<file path="src/rtl/mesh_link.sv">
// mesh_link: link buffer between neighbouring tiles, sender handshake into a DEPTH-entry FIFO.
// Latency: a word captured at edge N is visible on recv_* in the next cycle (poppable at N+1).
// Backpressure: a full FIFO refuses capture (send_done stays low); recv side pops on valid & ready.
module mesh_link #(
  parameter int WIDTH = 32,
  parameter int DEPTH = 2
) (
  input  logic                       clk,
  input  logic                       nrst,
  input  logic [WIDTH-1:0]           send_data,
  input  logic                       send_ready,
  output logic                       send_done,
  output logic [WIDTH-1:0]           recv_data,
  output logic                       recv_valid,
  input  logic                       recv_ready,
  output logic [$clog2(DEPTH+1)-1:0] count
);

  localparam int CW = $clog2(DEPTH + 1);
  localparam int PW = (DEPTH > 1) ? $clog2(DEPTH) : 1;

  typedef enum logic {IDLE, ACK} state_t;

  state_t           state;
  logic [WIDTH-1:0] mem [DEPTH];
  logic [PW-1:0]    rd_ptr;
  logic [PW-1:0]    wr_ptr;
  logic             full;
  logic             empty;
  logic             push;
  logic             pop;

  assign full  = (count == CW'(DEPTH));
  assign empty = (count == '0);

  // Capture only from IDLE; the ACK cycle masks the still-asserted send_ready so a word
  // is never taken twice. Both decisions use pre-edge occupancy (no bypass at full).
  assign push = (state == IDLE) && send_ready && !full;
  assign pop  = !empty && recv_ready;

  assign recv_valid = !empty;
  assign recv_data  = mem[rd_ptr];

  // Input handshake FSM; send_done is registered and mirrors the ACK state.
  always_ff @(posedge clk or negedge nrst) begin
    if (!nrst) begin
      state     <= IDLE;
      send_done <= 1'b0;
    end else begin
      case (state)
        IDLE: begin
          if (push) begin
            state     <= ACK;
            send_done <= 1'b1;
          end else begin
            send_done <= 1'b0;
          end
        end
        default: begin
          state     <= IDLE;
          send_done <= 1'b0;
        end
      endcase
    end
  end

  // Storage array; contents are not reset, validity is tracked by count.
  always_ff @(posedge clk) begin
    if (push) begin
      mem[wr_ptr] <= send_data;
    end
  end

  // Pointers wrap at DEPTH-1 so non-power-of-two depths work.
  always_ff @(posedge clk or negedge nrst) begin
    if (!nrst) begin
      wr_ptr <= '0;
      rd_ptr <= '0;
    end else begin
      if (push) begin
        wr_ptr <= (wr_ptr == PW'(DEPTH - 1)) ? '0 : wr_ptr + PW'(1);
      end
      if (pop) begin
        rd_ptr <= (rd_ptr == PW'(DEPTH - 1)) ? '0 : rd_ptr + PW'(1);
      end
    end
  end

  // Occupancy: simultaneous push and pop leave it unchanged.
  always_ff @(posedge clk or negedge nrst) begin
    if (!nrst) begin
      count <= '0;
    end else begin
      case ({push, pop})
        2'b10:   count <= count + CW'(1);
        2'b01:   count <= count - CW'(1);
        default: count <= count;
      endcase
    end
  end

endmodule

</file>
<file path="config.mk">
export PLATFORM = asap7
export DESIGN_NAME = mesh_link
export DESIGN_NICKNAME = d
export VERILOG_FILES = /design/src/rtl/mesh_link.sv
export SDC_FILE = /design/constraint.sdc
export NUM_CORES = 1
export LEC_CHECK = 0
export BUFFER_PORTS_ARGS = -buffer_cell BUFx4_ASAP7_75t_R
export CORE_MARGIN = 1
export CORE_UTILIZATION = 57
export CORNER = BC
export CTS_BUF_LIST = BUFx8_ASAP7_75t_R
export DETAILED_ROUTE_END_ITERATION = 12
export PLACE_DENSITY = 0.89
export SLEW_MARGIN = 20
export SYNTH_ARGS = -nofsm -noshare
export SYNTH_HDL_FRONTEND = slang
export SYNTH_SLANG_ARGS = --single-unit
</file>
<file path="constraint.sdc">
# times in ps, capacitances in fF
create_clock -name clk -period 170 [get_ports clk]
set_input_delay 8.5 -clock clk [delete_from_list [all_inputs] [get_ports clk]]
set_output_delay 8.5 -clock clk [all_outputs]
set_load 1 [all_outputs]
</file>
== Word-level counts from Yosys, hierarchy flattened ==
Memory sizes are Yosys's and may differ from the RTL's.
Index checks and enable logic that the tools add are counted.

* Input bits: 36
* Logic and storage cells: 26
* Output and inout port bits: 36
* Memories: 1
* Memory bits (writable): 64
* Register bits after elaboration: 5

* Bitwise logic cells: 1
* Reductions and logical operators: 7
* Equal/unequal tests: 3
* Multiplexer cells: 6
* Add/sub/neg operators: 4

{| class="wikitable"
|+ Memories
! name !! words !! width !! rd ports !! clocked after Yosys merged registers in !! wr ports !! line !! source
|-
| mem || 2 || 32 || 1 || 0 || 1 || 25 || <nowiki>logic [WIDTH-1:0] mem [DEPTH];</nowiki>
|}

{| class="wikitable"
|+ Operator list
! kind !! count
|-
| two-way mux 1 bit || 5
|-
| == test 2 bit, second input constant || 2
|-
| case mux 2 bit (2 select lines) || 1
|-
| logical AND 1 bit || 3
|-
| adder 1 bit, second input constant || 2
|-
| adder 2 x 1 -> 2 bit, second input constant || 1
|-
| == test 2 x 1 -> 1 bit, second input constant || 1
|-
| zero test 1 bit || 2
|-
| zero test 2 bit || 1
|-
| nonzero test 2 bit || 1
|-
| subtractor 2 x 1 -> 2 bit, second input constant || 1
|-
| inverter 1 bit || 1
|}

== Logic depth before layout (Yosys ltp) ==
Gate-level depths: netlist of run 1.

* Word-level depth: 5
* Gate-level depth with buffers: 7
* Gate-level depth less buffers: 4

== Worst setup path before layout of run 1 ==
OpenSTA, ideal clock, no wires.

* Path type: register to register
* From: register state
* To: memory mem[0][0]
* Clock period less this slack: 161.4 ps
* Path buffers: 2
* Library setup time: 15.0 ps
* Data arrival time: 146.3 ps
* Required time: 155.0 ps
* Slack: 8.6 ps
* Stages on the path, launching flop included: 7
* Cells stage by stage: DFFASRHQNx1 > AND2x2 > OA211x2 > BUFx6f > BUFx12f > NOR2x1 > AO21x2

* Longest elaborated chain between the ends: 5

{| class="wikitable"
|+ Ends and longest elaborated chain
! what !! line !! source
|-
| start: declaration || 24 || <nowiki>state_t state;</nowiki>
|-
| start signal: assignment || 47 || <nowiki>state <= IDLE;</nowiki>
|-
| start signal: assignment || 53 || <nowiki>state <= ACK;</nowiki>
|-
| start signal: assignment || 60 || <nowiki>state <= IDLE;</nowiki>
|-
| inverter 1 bit || n/a ||
|-
| logical AND 1 bit (2 in series) || 38 || <nowiki>assign push = (state == IDLE) && send_ready && !full;</nowiki>
|-
| two-way mux 1 bit || 69 || <nowiki>if (push) begin</nowiki>
|-
| two-way mux 1 bit (not written as such) || 70 || <nowiki>mem[wr_ptr] <= send_data;</nowiki>
|-
| end: declaration || 25 ||
|}

Every way passes these cells.

== Worst setup path after layout of run 1 ==
* From: register rd_ptr
* To: output port recv_data[9]

* Longest elaborated chain between the ends: 1

{| class="wikitable"
|+ Ends and longest elaborated chain
! what !! line !! source
|-
| start: declaration || 26 || <nowiki>logic [PW-1:0] rd_ptr;</nowiki>
|-
| start signal: assignment || 84 || <nowiki>rd_ptr <= (rd_ptr == PW'(DEPTH - 1)) ? '0 : rd_ptr + PW'(1);</nowiki>
|-
| memory (2 x 32 bit) || n/a ||
|-
| end: declaration || 13 || <nowiki>output logic [WIDTH-1:0] recv_data,</nowiki>
|}

Every way passes these cells.

==> results of run 1 <==
==> Yosys cell counts <==
master,count
BUFx4f,3
NAND2x1,70
NOR2x1,30
AO21x2,30
AO21x1,1
DFFASRHQNx1,5
OR3x1,1
DFFHQNx1,64
INVx6,1
TIEHIx1,1
BUFx12f,3
BUFx6f,6
OA211x2,1
OA21x2,67
AO221x1,1
INVx1,37
XNOR2x2,2
AND2x2,2
AND3x1,1
OR2x4,2
BUFx2,8
BUFx3,3
AO211x2,1
AO32x1,1
INVx2,1
==> kinds of logic after synthesis <==
kind of cell	count (synthesis)	synth area share [%]
and+or+nand+nor	106	20.51
xor gates and xnor gates	2	0.7049
buffers and inverters	62	10.22
other	1	0.09612
DFF	69	45.18
AOI/OAI and AO/OA	102	23.29
==> registers in the layout, summed over array words and instances (netlist names) <==
register	count
mem	64
count	2
rd_ptr	1
state	1
wr_ptr	1
==> power by group through the flow <==
stage / clock [W] / combinational, W / sequential [W]
after CTS: 0.000481 / 0.00205 / 0.00142
after floorplan: 0 / 0.00142 / 0.00140
after detailed placement: 0 / 0.00188 / 0.00143
after global routing: 0.000502 / 0.00241 / 0.00148
after global placement: 0 / 0.00186 / 0.00143
final: 0.000481 / 0.00232 / 0.00146
==> worst min-delay path, delay by kind of cell <==
family	cells	cell delay, ps
buf+inv	4	54
==> repair_timing <==
action                                  in CTS  in global routing
setup buffers                                1                  1
pin swaps                                    1                 25
cloned                                       4                  1
resized for setup                           27                 68
endpoints found under the setup margin      32                 33
hold buffers                                36                 10
hold endpoints to repair                    71                 11
==> worst max-delay path by stage <==
stage	from	endpoint	slack, ps
2_1_floorplan	state	mem[0][0]	9
6_report	rd_ptr	recv_data[9]	-7
4_1_cts	rd_ptr	recv_data[17]	-4
3_5_place_dp	count[0]	mem[0][31]	5
5_1_grt	rd_ptr	recv_data[7]	-11
3_3_place_gp	count[0]	mem[0][24]	8
==> metal layers <==
metal  vias to the layer above  GRT usage [%]  wire [um]
M1                        1331              -          -
M3                         186          17.20        430
M6                           0              0          0
M2                        1676          18.84        323
M4                          45          2.825         76
M5                           0          4.520         44
M7                           -              0          0
==> per-stage QoR <==
stage               hold WS, ps  power [W]  setup slack, ps  area [sq um]  std cells
floorplan                -8.404   0.002819            8.650         45.68        346
global placement          9.280   0.003287            7.878         53.51        472
detailed placement        9.060   0.003310            5.365         53.51        472
CTS                      0.2799   0.003954           -3.927         59.60        529
global route             0.1178   0.004388           -11.20         63.01        541
finish                    1.357   0.004258           -6.610         63.01        541
==> area by class of cell <==
type | instances | area share [%]
Clock inverter | 7 | 0.6478
Inverter | 39 | 2.846
Sequential cell | 69 | 32.62
Tie cell | 5 | 0.3471
Timing Repair Buffer | 138 | 23.35
Clock buffer | 9 | 2.499
Multi-Input combinational cell | 210 | 34.73
Tap cell | 64 | 2.962
==> metrics.md, run 1 <==
| Metric | Value |
|---|---|
| Total of max-cap violations | 0 |
| Overflow after GRT | 0 |
| Final Worst Setup Slack | -6.610 ps |
| Sw Pwr | 0.001377 W |
| Fin crit share | 103.9% |
| Outcome | complete, but fails checks |
| Final Hold Fails | 0 |
| TritonCTS buffer count | 9 |
| Family with the most delay on the worst path | buffers and inverters |
| Clock power frac | 11.3% |
| Dominant cell type by area after synthesis | DFFHQNx1 |
| Clock skew | 2.049 ps |
| Die Height | 10.93 um |
| Die width | 10.93 um |
| Root buf cell | BUFx8 |
| HP Class | input port to async pin |
| End-of-flow core utilization | 82.36% |
| Worst-margin pin slew | 43.37 ps |
| Starting density of the core | 59.47% |
| Netlist cell types | 25 |
| Worst path slowest cell | DFFASRHQNx1 |
| Final WL | 874 um |
| Syn Area/Cell | 0.1331 sq um |
| Crit-path cells | BUFx6f, BUFx4f, OA21x2, BUFx4 |
| Port bufs | 71 |
| Final Critical Period | 176.6 ps |
| CP arrival | 168 ps |
| RR Endpoint | mem[1][27] |
| Yosys warning total | 1 |
| Largest net degree at the start of global routing | 28 |
| VDD IR max | 16130 uV |
| R2r startpoint | count[0] |
| CTS tree | built |
| Die ar. | 119.6 sq um |
| Ranking of synthesized cells by area | DFFHQNx1 41%, OA21x2 15%, NAND2x1 13% |
| Worst path bufs/invs | 3 |
| P_leak | 41.28 nW |
| Final setup viols | 28 |
| Initial DRC Count | 52 |
| Synth Instances | 342 |
| Crit Path Class | flop to output port |
| Clk buf depth | 2 |
| Startpoint Class | flop |
| Clock latency on the worst-skew pair | 40 ps |
| Worst R2R Setup Slack | 4 ps |
| First-pass GRT wire length | 1375 um |
| Row cnt | 32 |
| I/O pin cnt | 72 |
| N_diodes | 0 |
| Area grow syn2layout | 38.48% |
| Slew Limit Fails | 0 |
| GRT Total Usage | 8.845% |
| Int Power | 0.002881 W |
| Relative slew slack | 86.45% |
| FMAX | 5.662 GHz |
| Synthesized area | 45.50 sq um |
| Register bit total from synthesis | 69 |
| Clock Pin Slew Worst Setup and Hold Paths | 12 ps |
| Vias/cell | 5.985 |
| Share of cells above drive strength 1 | 60.38% |
| CP Depth | 4 |
| Post-detail-place hpwl | 514.6 um |
| RSZ-0062 raised after global routing | yes |
| Flop pwr share | 34.3% |
| Post-route ant nets | 0 |
| Seq/Total Area, Yosys | 45.18% |
| Wire per inst | 1.616 um |
| Failing checks | negative setup slack |
| Cell depth of the worst flop-to-flop path | 5 |
| Number of global-route vias before repair | 3154 |
| Area of the core | 76.52 sq um |
| Gpl congestion | 0.5166 |
| Nets@finish | 508 |
| Most frequent cells in the layout | 67 x OA21x2, 64 x DFFHQNx1, 46 x BUFx2, 45 x BUFx4, 42 x NAND2x1 |
| Crit path largest cell delay | 42 ps |
| Switch share | 32.33% |
| Combinational power share | 54.4% |
| Fillers | 300 |
| Sink Count | 69 |
| CP required | 162 ps |
| FF+latch area | 20.56 sq um |
| Synth top area share | 41.01% |
| Total negative slack | -103.0 ps |
| Pre-Repair DR Iteration Count | 3 |
| PwrDens | 67580 nW/um^2 |
| Detailed-route via count | 3238 |
| Leading cell type in the layout, fill and taps excluded | OA21x2 |
| Crit end category | output port |
| Residual DRC count | 0 |
| CP Max Fanout | 15 |
| Multi-input gate area | 21.88 sq um |
| H-tree depth | 3 |
No activity file was read; power rests on OpenSTA's default activity.
==> inputs of run 2 (changes only) <==
--- a/config.mk
+++ b/config.mk
@@ -8,2 +8,3 @@
 export BUFFER_PORTS_ARGS = -buffer_cell BUFx4_ASAP7_75t_R
+export CAP_MARGIN = 20
 export CORE_MARGIN = 1
--- a/constraint.sdc
+++ b/constraint.sdc
@@ -4,2 +4,2 @@
 set_output_delay 8.5 -clock clk [all_outputs]
-set_load 1 [all_outputs]
+set_load 10 [all_outputs]
==> run 2 against run 1 <==
Against the previous run:
- flip-flop and latch count is the same
- the flow still finishes with violations (negative setup slack)
- hold slack got worse by 0.38 ps
- combinational power grew 33%
- register-to-register slack improved by 3 ps
- design area decreased by 2.0%
==> metrics.md, run 2 (synthesized netlist as in run 1, its figures left out) <==
| Metric | Value |
|---|---|
| Most frequent CP cell | BUFx6f |
| Fin crit share | 104.8% (was 103.9%) |
| First-pass GRT wire length | 1428 um (was 1375 um) |
| CP Max Fanout | 8 (was 15) |
| Leading cell type in the layout, fill and taps excluded | OA21x2 (unchanged) |
| Clock skew | 2.208 ps (was 2.049 ps) |
| Outcome | complete, but fails checks (unchanged) |
| TritonCTS buffer count | 9 (unchanged) |
| Die ar. | 119.6 sq um (unchanged) |
| Largest registers | mem x64, count x2 (unchanged) |
| I/O pin cnt | 72 (unchanged) |
| Worst-margin pin slew | 42.88 ps (was 43.37 ps) |
| Area grow syn2layout | 35.76% (was 38.48%) |
| Crit end category | output port (unchanged) |
| Slew Limit Fails | 0 (unchanged) |
| Row cnt | 32 (unchanged) |
| Total negative slack | -188.6 ps (was -103.0 ps) |
| VDD IR max | 22830 uV (was 16130 uV) |
| Sink Count | 69 (unchanged) |
| Port bufs | 71 (unchanged) |
| R2r startpoint | count[0] (unchanged) |
| Pre-Repair DR Iteration Count | 2 (was 3) |
| Family with the most delay on the worst path | buffers and inverters (unchanged) |
| CP required | 162 ps (about the same) |
| Final Worst Setup Slack | -8.226 ps (was -6.610 ps) |
| RSZ-0062 raised after global routing | yes (unchanged) |
| Initial DRC Count | 71 (was 52) |
| Final setup viols | 32 (was 28) |
| CTS tree | built (unchanged) |
| P_leak | 40.06 nW (was 41.28 nW) |
| Crit-path cells | BUFx6f, BUFx12f, NAND2x2, OA21x2, BUFx6f (was BUFx6f, BUFx4f, OA21x2, BUFx4) |
| Vias/cell | 5.961 (was 5.985) |
| N_diodes | 0 (unchanged) |
| Clk buf depth | 2 (unchanged) |
| FMAX | 5.611 GHz (was 5.662 GHz) |
| Largest net degree at the start of global routing | 21 (was 28) |
| Gpl congestion | 0.5170 (was 0.5166) |
| PwrDens | 81020 nW/um^2 (was 67580 nW/um^2) |
| Die width | 10.93 um (unchanged) |
| Area of the core | 76.52 sq um (unchanged) |
| Max reg flops | 64 (unchanged) |
| Detailed-route via count | 3195 (was 3238) |
| Starting density of the core | 59.47% (unchanged) |
| Crit path largest cell delay | 42 ps (about the same) |
| Pre-CTS WS | 7.684 ps (was 5.365 ps) |
| Final WL | 871 um (was 874 um) |
| H-tree depth | 3 (unchanged) |
| Worst path slowest cell | DFFASRHQNx1 (unchanged) |
| Final Hold Fails | 0 (unchanged) |
| Startpoint Class | flop (unchanged) |
| Clock Pin Slew Worst Setup and Hold Paths | 12 ps (about the same) |
| Non-filler cells, final | 536 (was 541) |
| Worst setup startpoint | rd_ptr (unchanged) |
| Fillers | 330 (was 300) |
| Reg with most FFs | mem (unchanged) |
| Most frequent cells in the layout | 67 x OA21x2, 64 x DFFHQNx1, 59 x NAND2x1, 40 x BUFx6f, 40 x BUFx2 (was 67 x OA21x2, 64 x DFFHQNx1, 46 x BUFx2, 45 x BUFx4, 42 x NAND2x1) |
| Relative slew slack | 86.60% (was 86.45%) |
| GRT Total Usage | 9.156% (was 8.845%) |
| Number of global-route vias before repair | 3210 (was 3154) |
| Overflow after GRT | 0 (unchanged) |
| Post-detail-place hpwl | 545.7 um (was 514.6 um) |
| Worst path bufs/invs | 3 (unchanged) |
| CP arrival | 170 ps (was 168 ps) |
| Post-route ant nets | 0 (unchanged) |
| Crit Path Class | flop to output port (unchanged) |
| Failing checks | negative setup slack (unchanged) |
| Total of max-cap violations | 0 (unchanged) |
| Placed Instances | 473 (was 472) |
| Clock latency on the worst-skew pair | 40 ps (about the same) |
| Die Height | 10.93 um (unchanged) |
| Residual DRC count | 0 (unchanged) |
| Share of cells above drive strength 1 | 56.57% (was 60.38%) |
| Final Critical Period | 178.2 ps (was 176.6 ps) |
| HP Class | input port to async pin (unchanged) |
| Root buf cell | BUFx8 (unchanged) |
| Wire per inst | 1.625 um (was 1.616 um) |
| Nets@finish | 503 (was 508) |
-- run 2: cell types whose count changed in the layout (fill, tap and decap cells not counted) --
| cell | delta |
|---|---|
| NAND2x1 | +17 |
| NAND2x2 | -17 |
| BUFx6f | +10 |
| BUFx2 | -6 |
| BUFx4 | -6 |
| INVx2 | -4 |
| INVx3 | +4 |
| BUFx12f | -2 |
| BUFx10 | -1 |
| BUFx3 | +1 |
| BUFx4f | -1 |
| INVx1 | -1 |
| INVx4 | +1 |
-- run 2: cell type report --
cell class / count / area [sq um] / share of cell area, %
inverters: 39 / 1.808 / 2.927
multi-input cells: 210 / 20.89 / 33.82
tie cells: 5 / 0.2187 / 0.3540
well taps: 64 / 1.866 / 3.021
repair buffers: 133 / 14.36 / 23.25
clock inverters: 7 / 0.4957 / 0.8025
flip-flops and latches: 69 / 20.56 / 33.28
clock buffers: 9 / 1.575 / 2.549
-- run 2: worst reg2reg max path, stage delays in order (launching register included) --
cell and delay (ps):
DFFASRHQNx1 46, BUFx3 21, INVx6 7, OA211x2 29, BUFx6f 24, NOR2x1 12, AO21x2 19
-- run 2: final timing paths --
kind | endpoint | slack (ps) | cells past startpoint
min in group clk | mem[1][3] | 1 | 3
worst min register to register | mem[1][11] | 46 | 2
max in group asynchronous | rd_ptr | 156 | 4
worst max-delay path | recv_data[21] | -8 | 5
worst max register to register | mem[0][27] | 8 | 6
worst min-delay path | count[0] | 1 | 4
-- run 2: where the power goes --
part           internal [W]  total [W]  switching, W  leakage, nW
registers           0.00117    0.00142      0.000258         10.1
logic               0.00148    0.00308       0.00160         28.2
clock network      0.000258   0.000497      0.000239         1.70
total               0.00290    0.00501       0.00210         40.1
-- run 2: timing repair --
item / 4_1_cts / 5_1_grt
pin swaps: 0 / 8
setup buffers: 3 / 0
resized for setup: 77 / 9
cloned: 3 / 1
hold buffers: 36 / 4
setup endpoints to repair: 33 / 32
hold endpoints to repair: 71 / 5
-- run 2: layer usage --
layer | up-vias | routed length [um] | share of wire (%) | global-route usage [%]
M7 | - | 0 | 0 | 0
M6 | 0 | 0 | 0 | 0
M5 | 0 | 32 | 3.7 | 3.071
M4 | 38 | 78 | 9.0 | 3.490
M3 | 166 | 422 | 48 | 17.84
M2 | 1670 | 338 | 39 | 20.36
M1 | 1321 | - | - | -
-- run 2: metrics by stage --
stage                     cell area [sq um]  utilization [%]  hold WS [ps]  total power (W)
after floorplan                       45.69                -        -8.404         0.003602
after CTS                             60.90            79.59        0.2075         0.004958
final                                 61.78            80.74        0.9767         0.005005
after detailed placement              53.67            70.14         8.889         0.004111
after global routing                  61.78            80.74       0.04685         0.005136
after global placement                53.67            70.14         8.853         0.004085
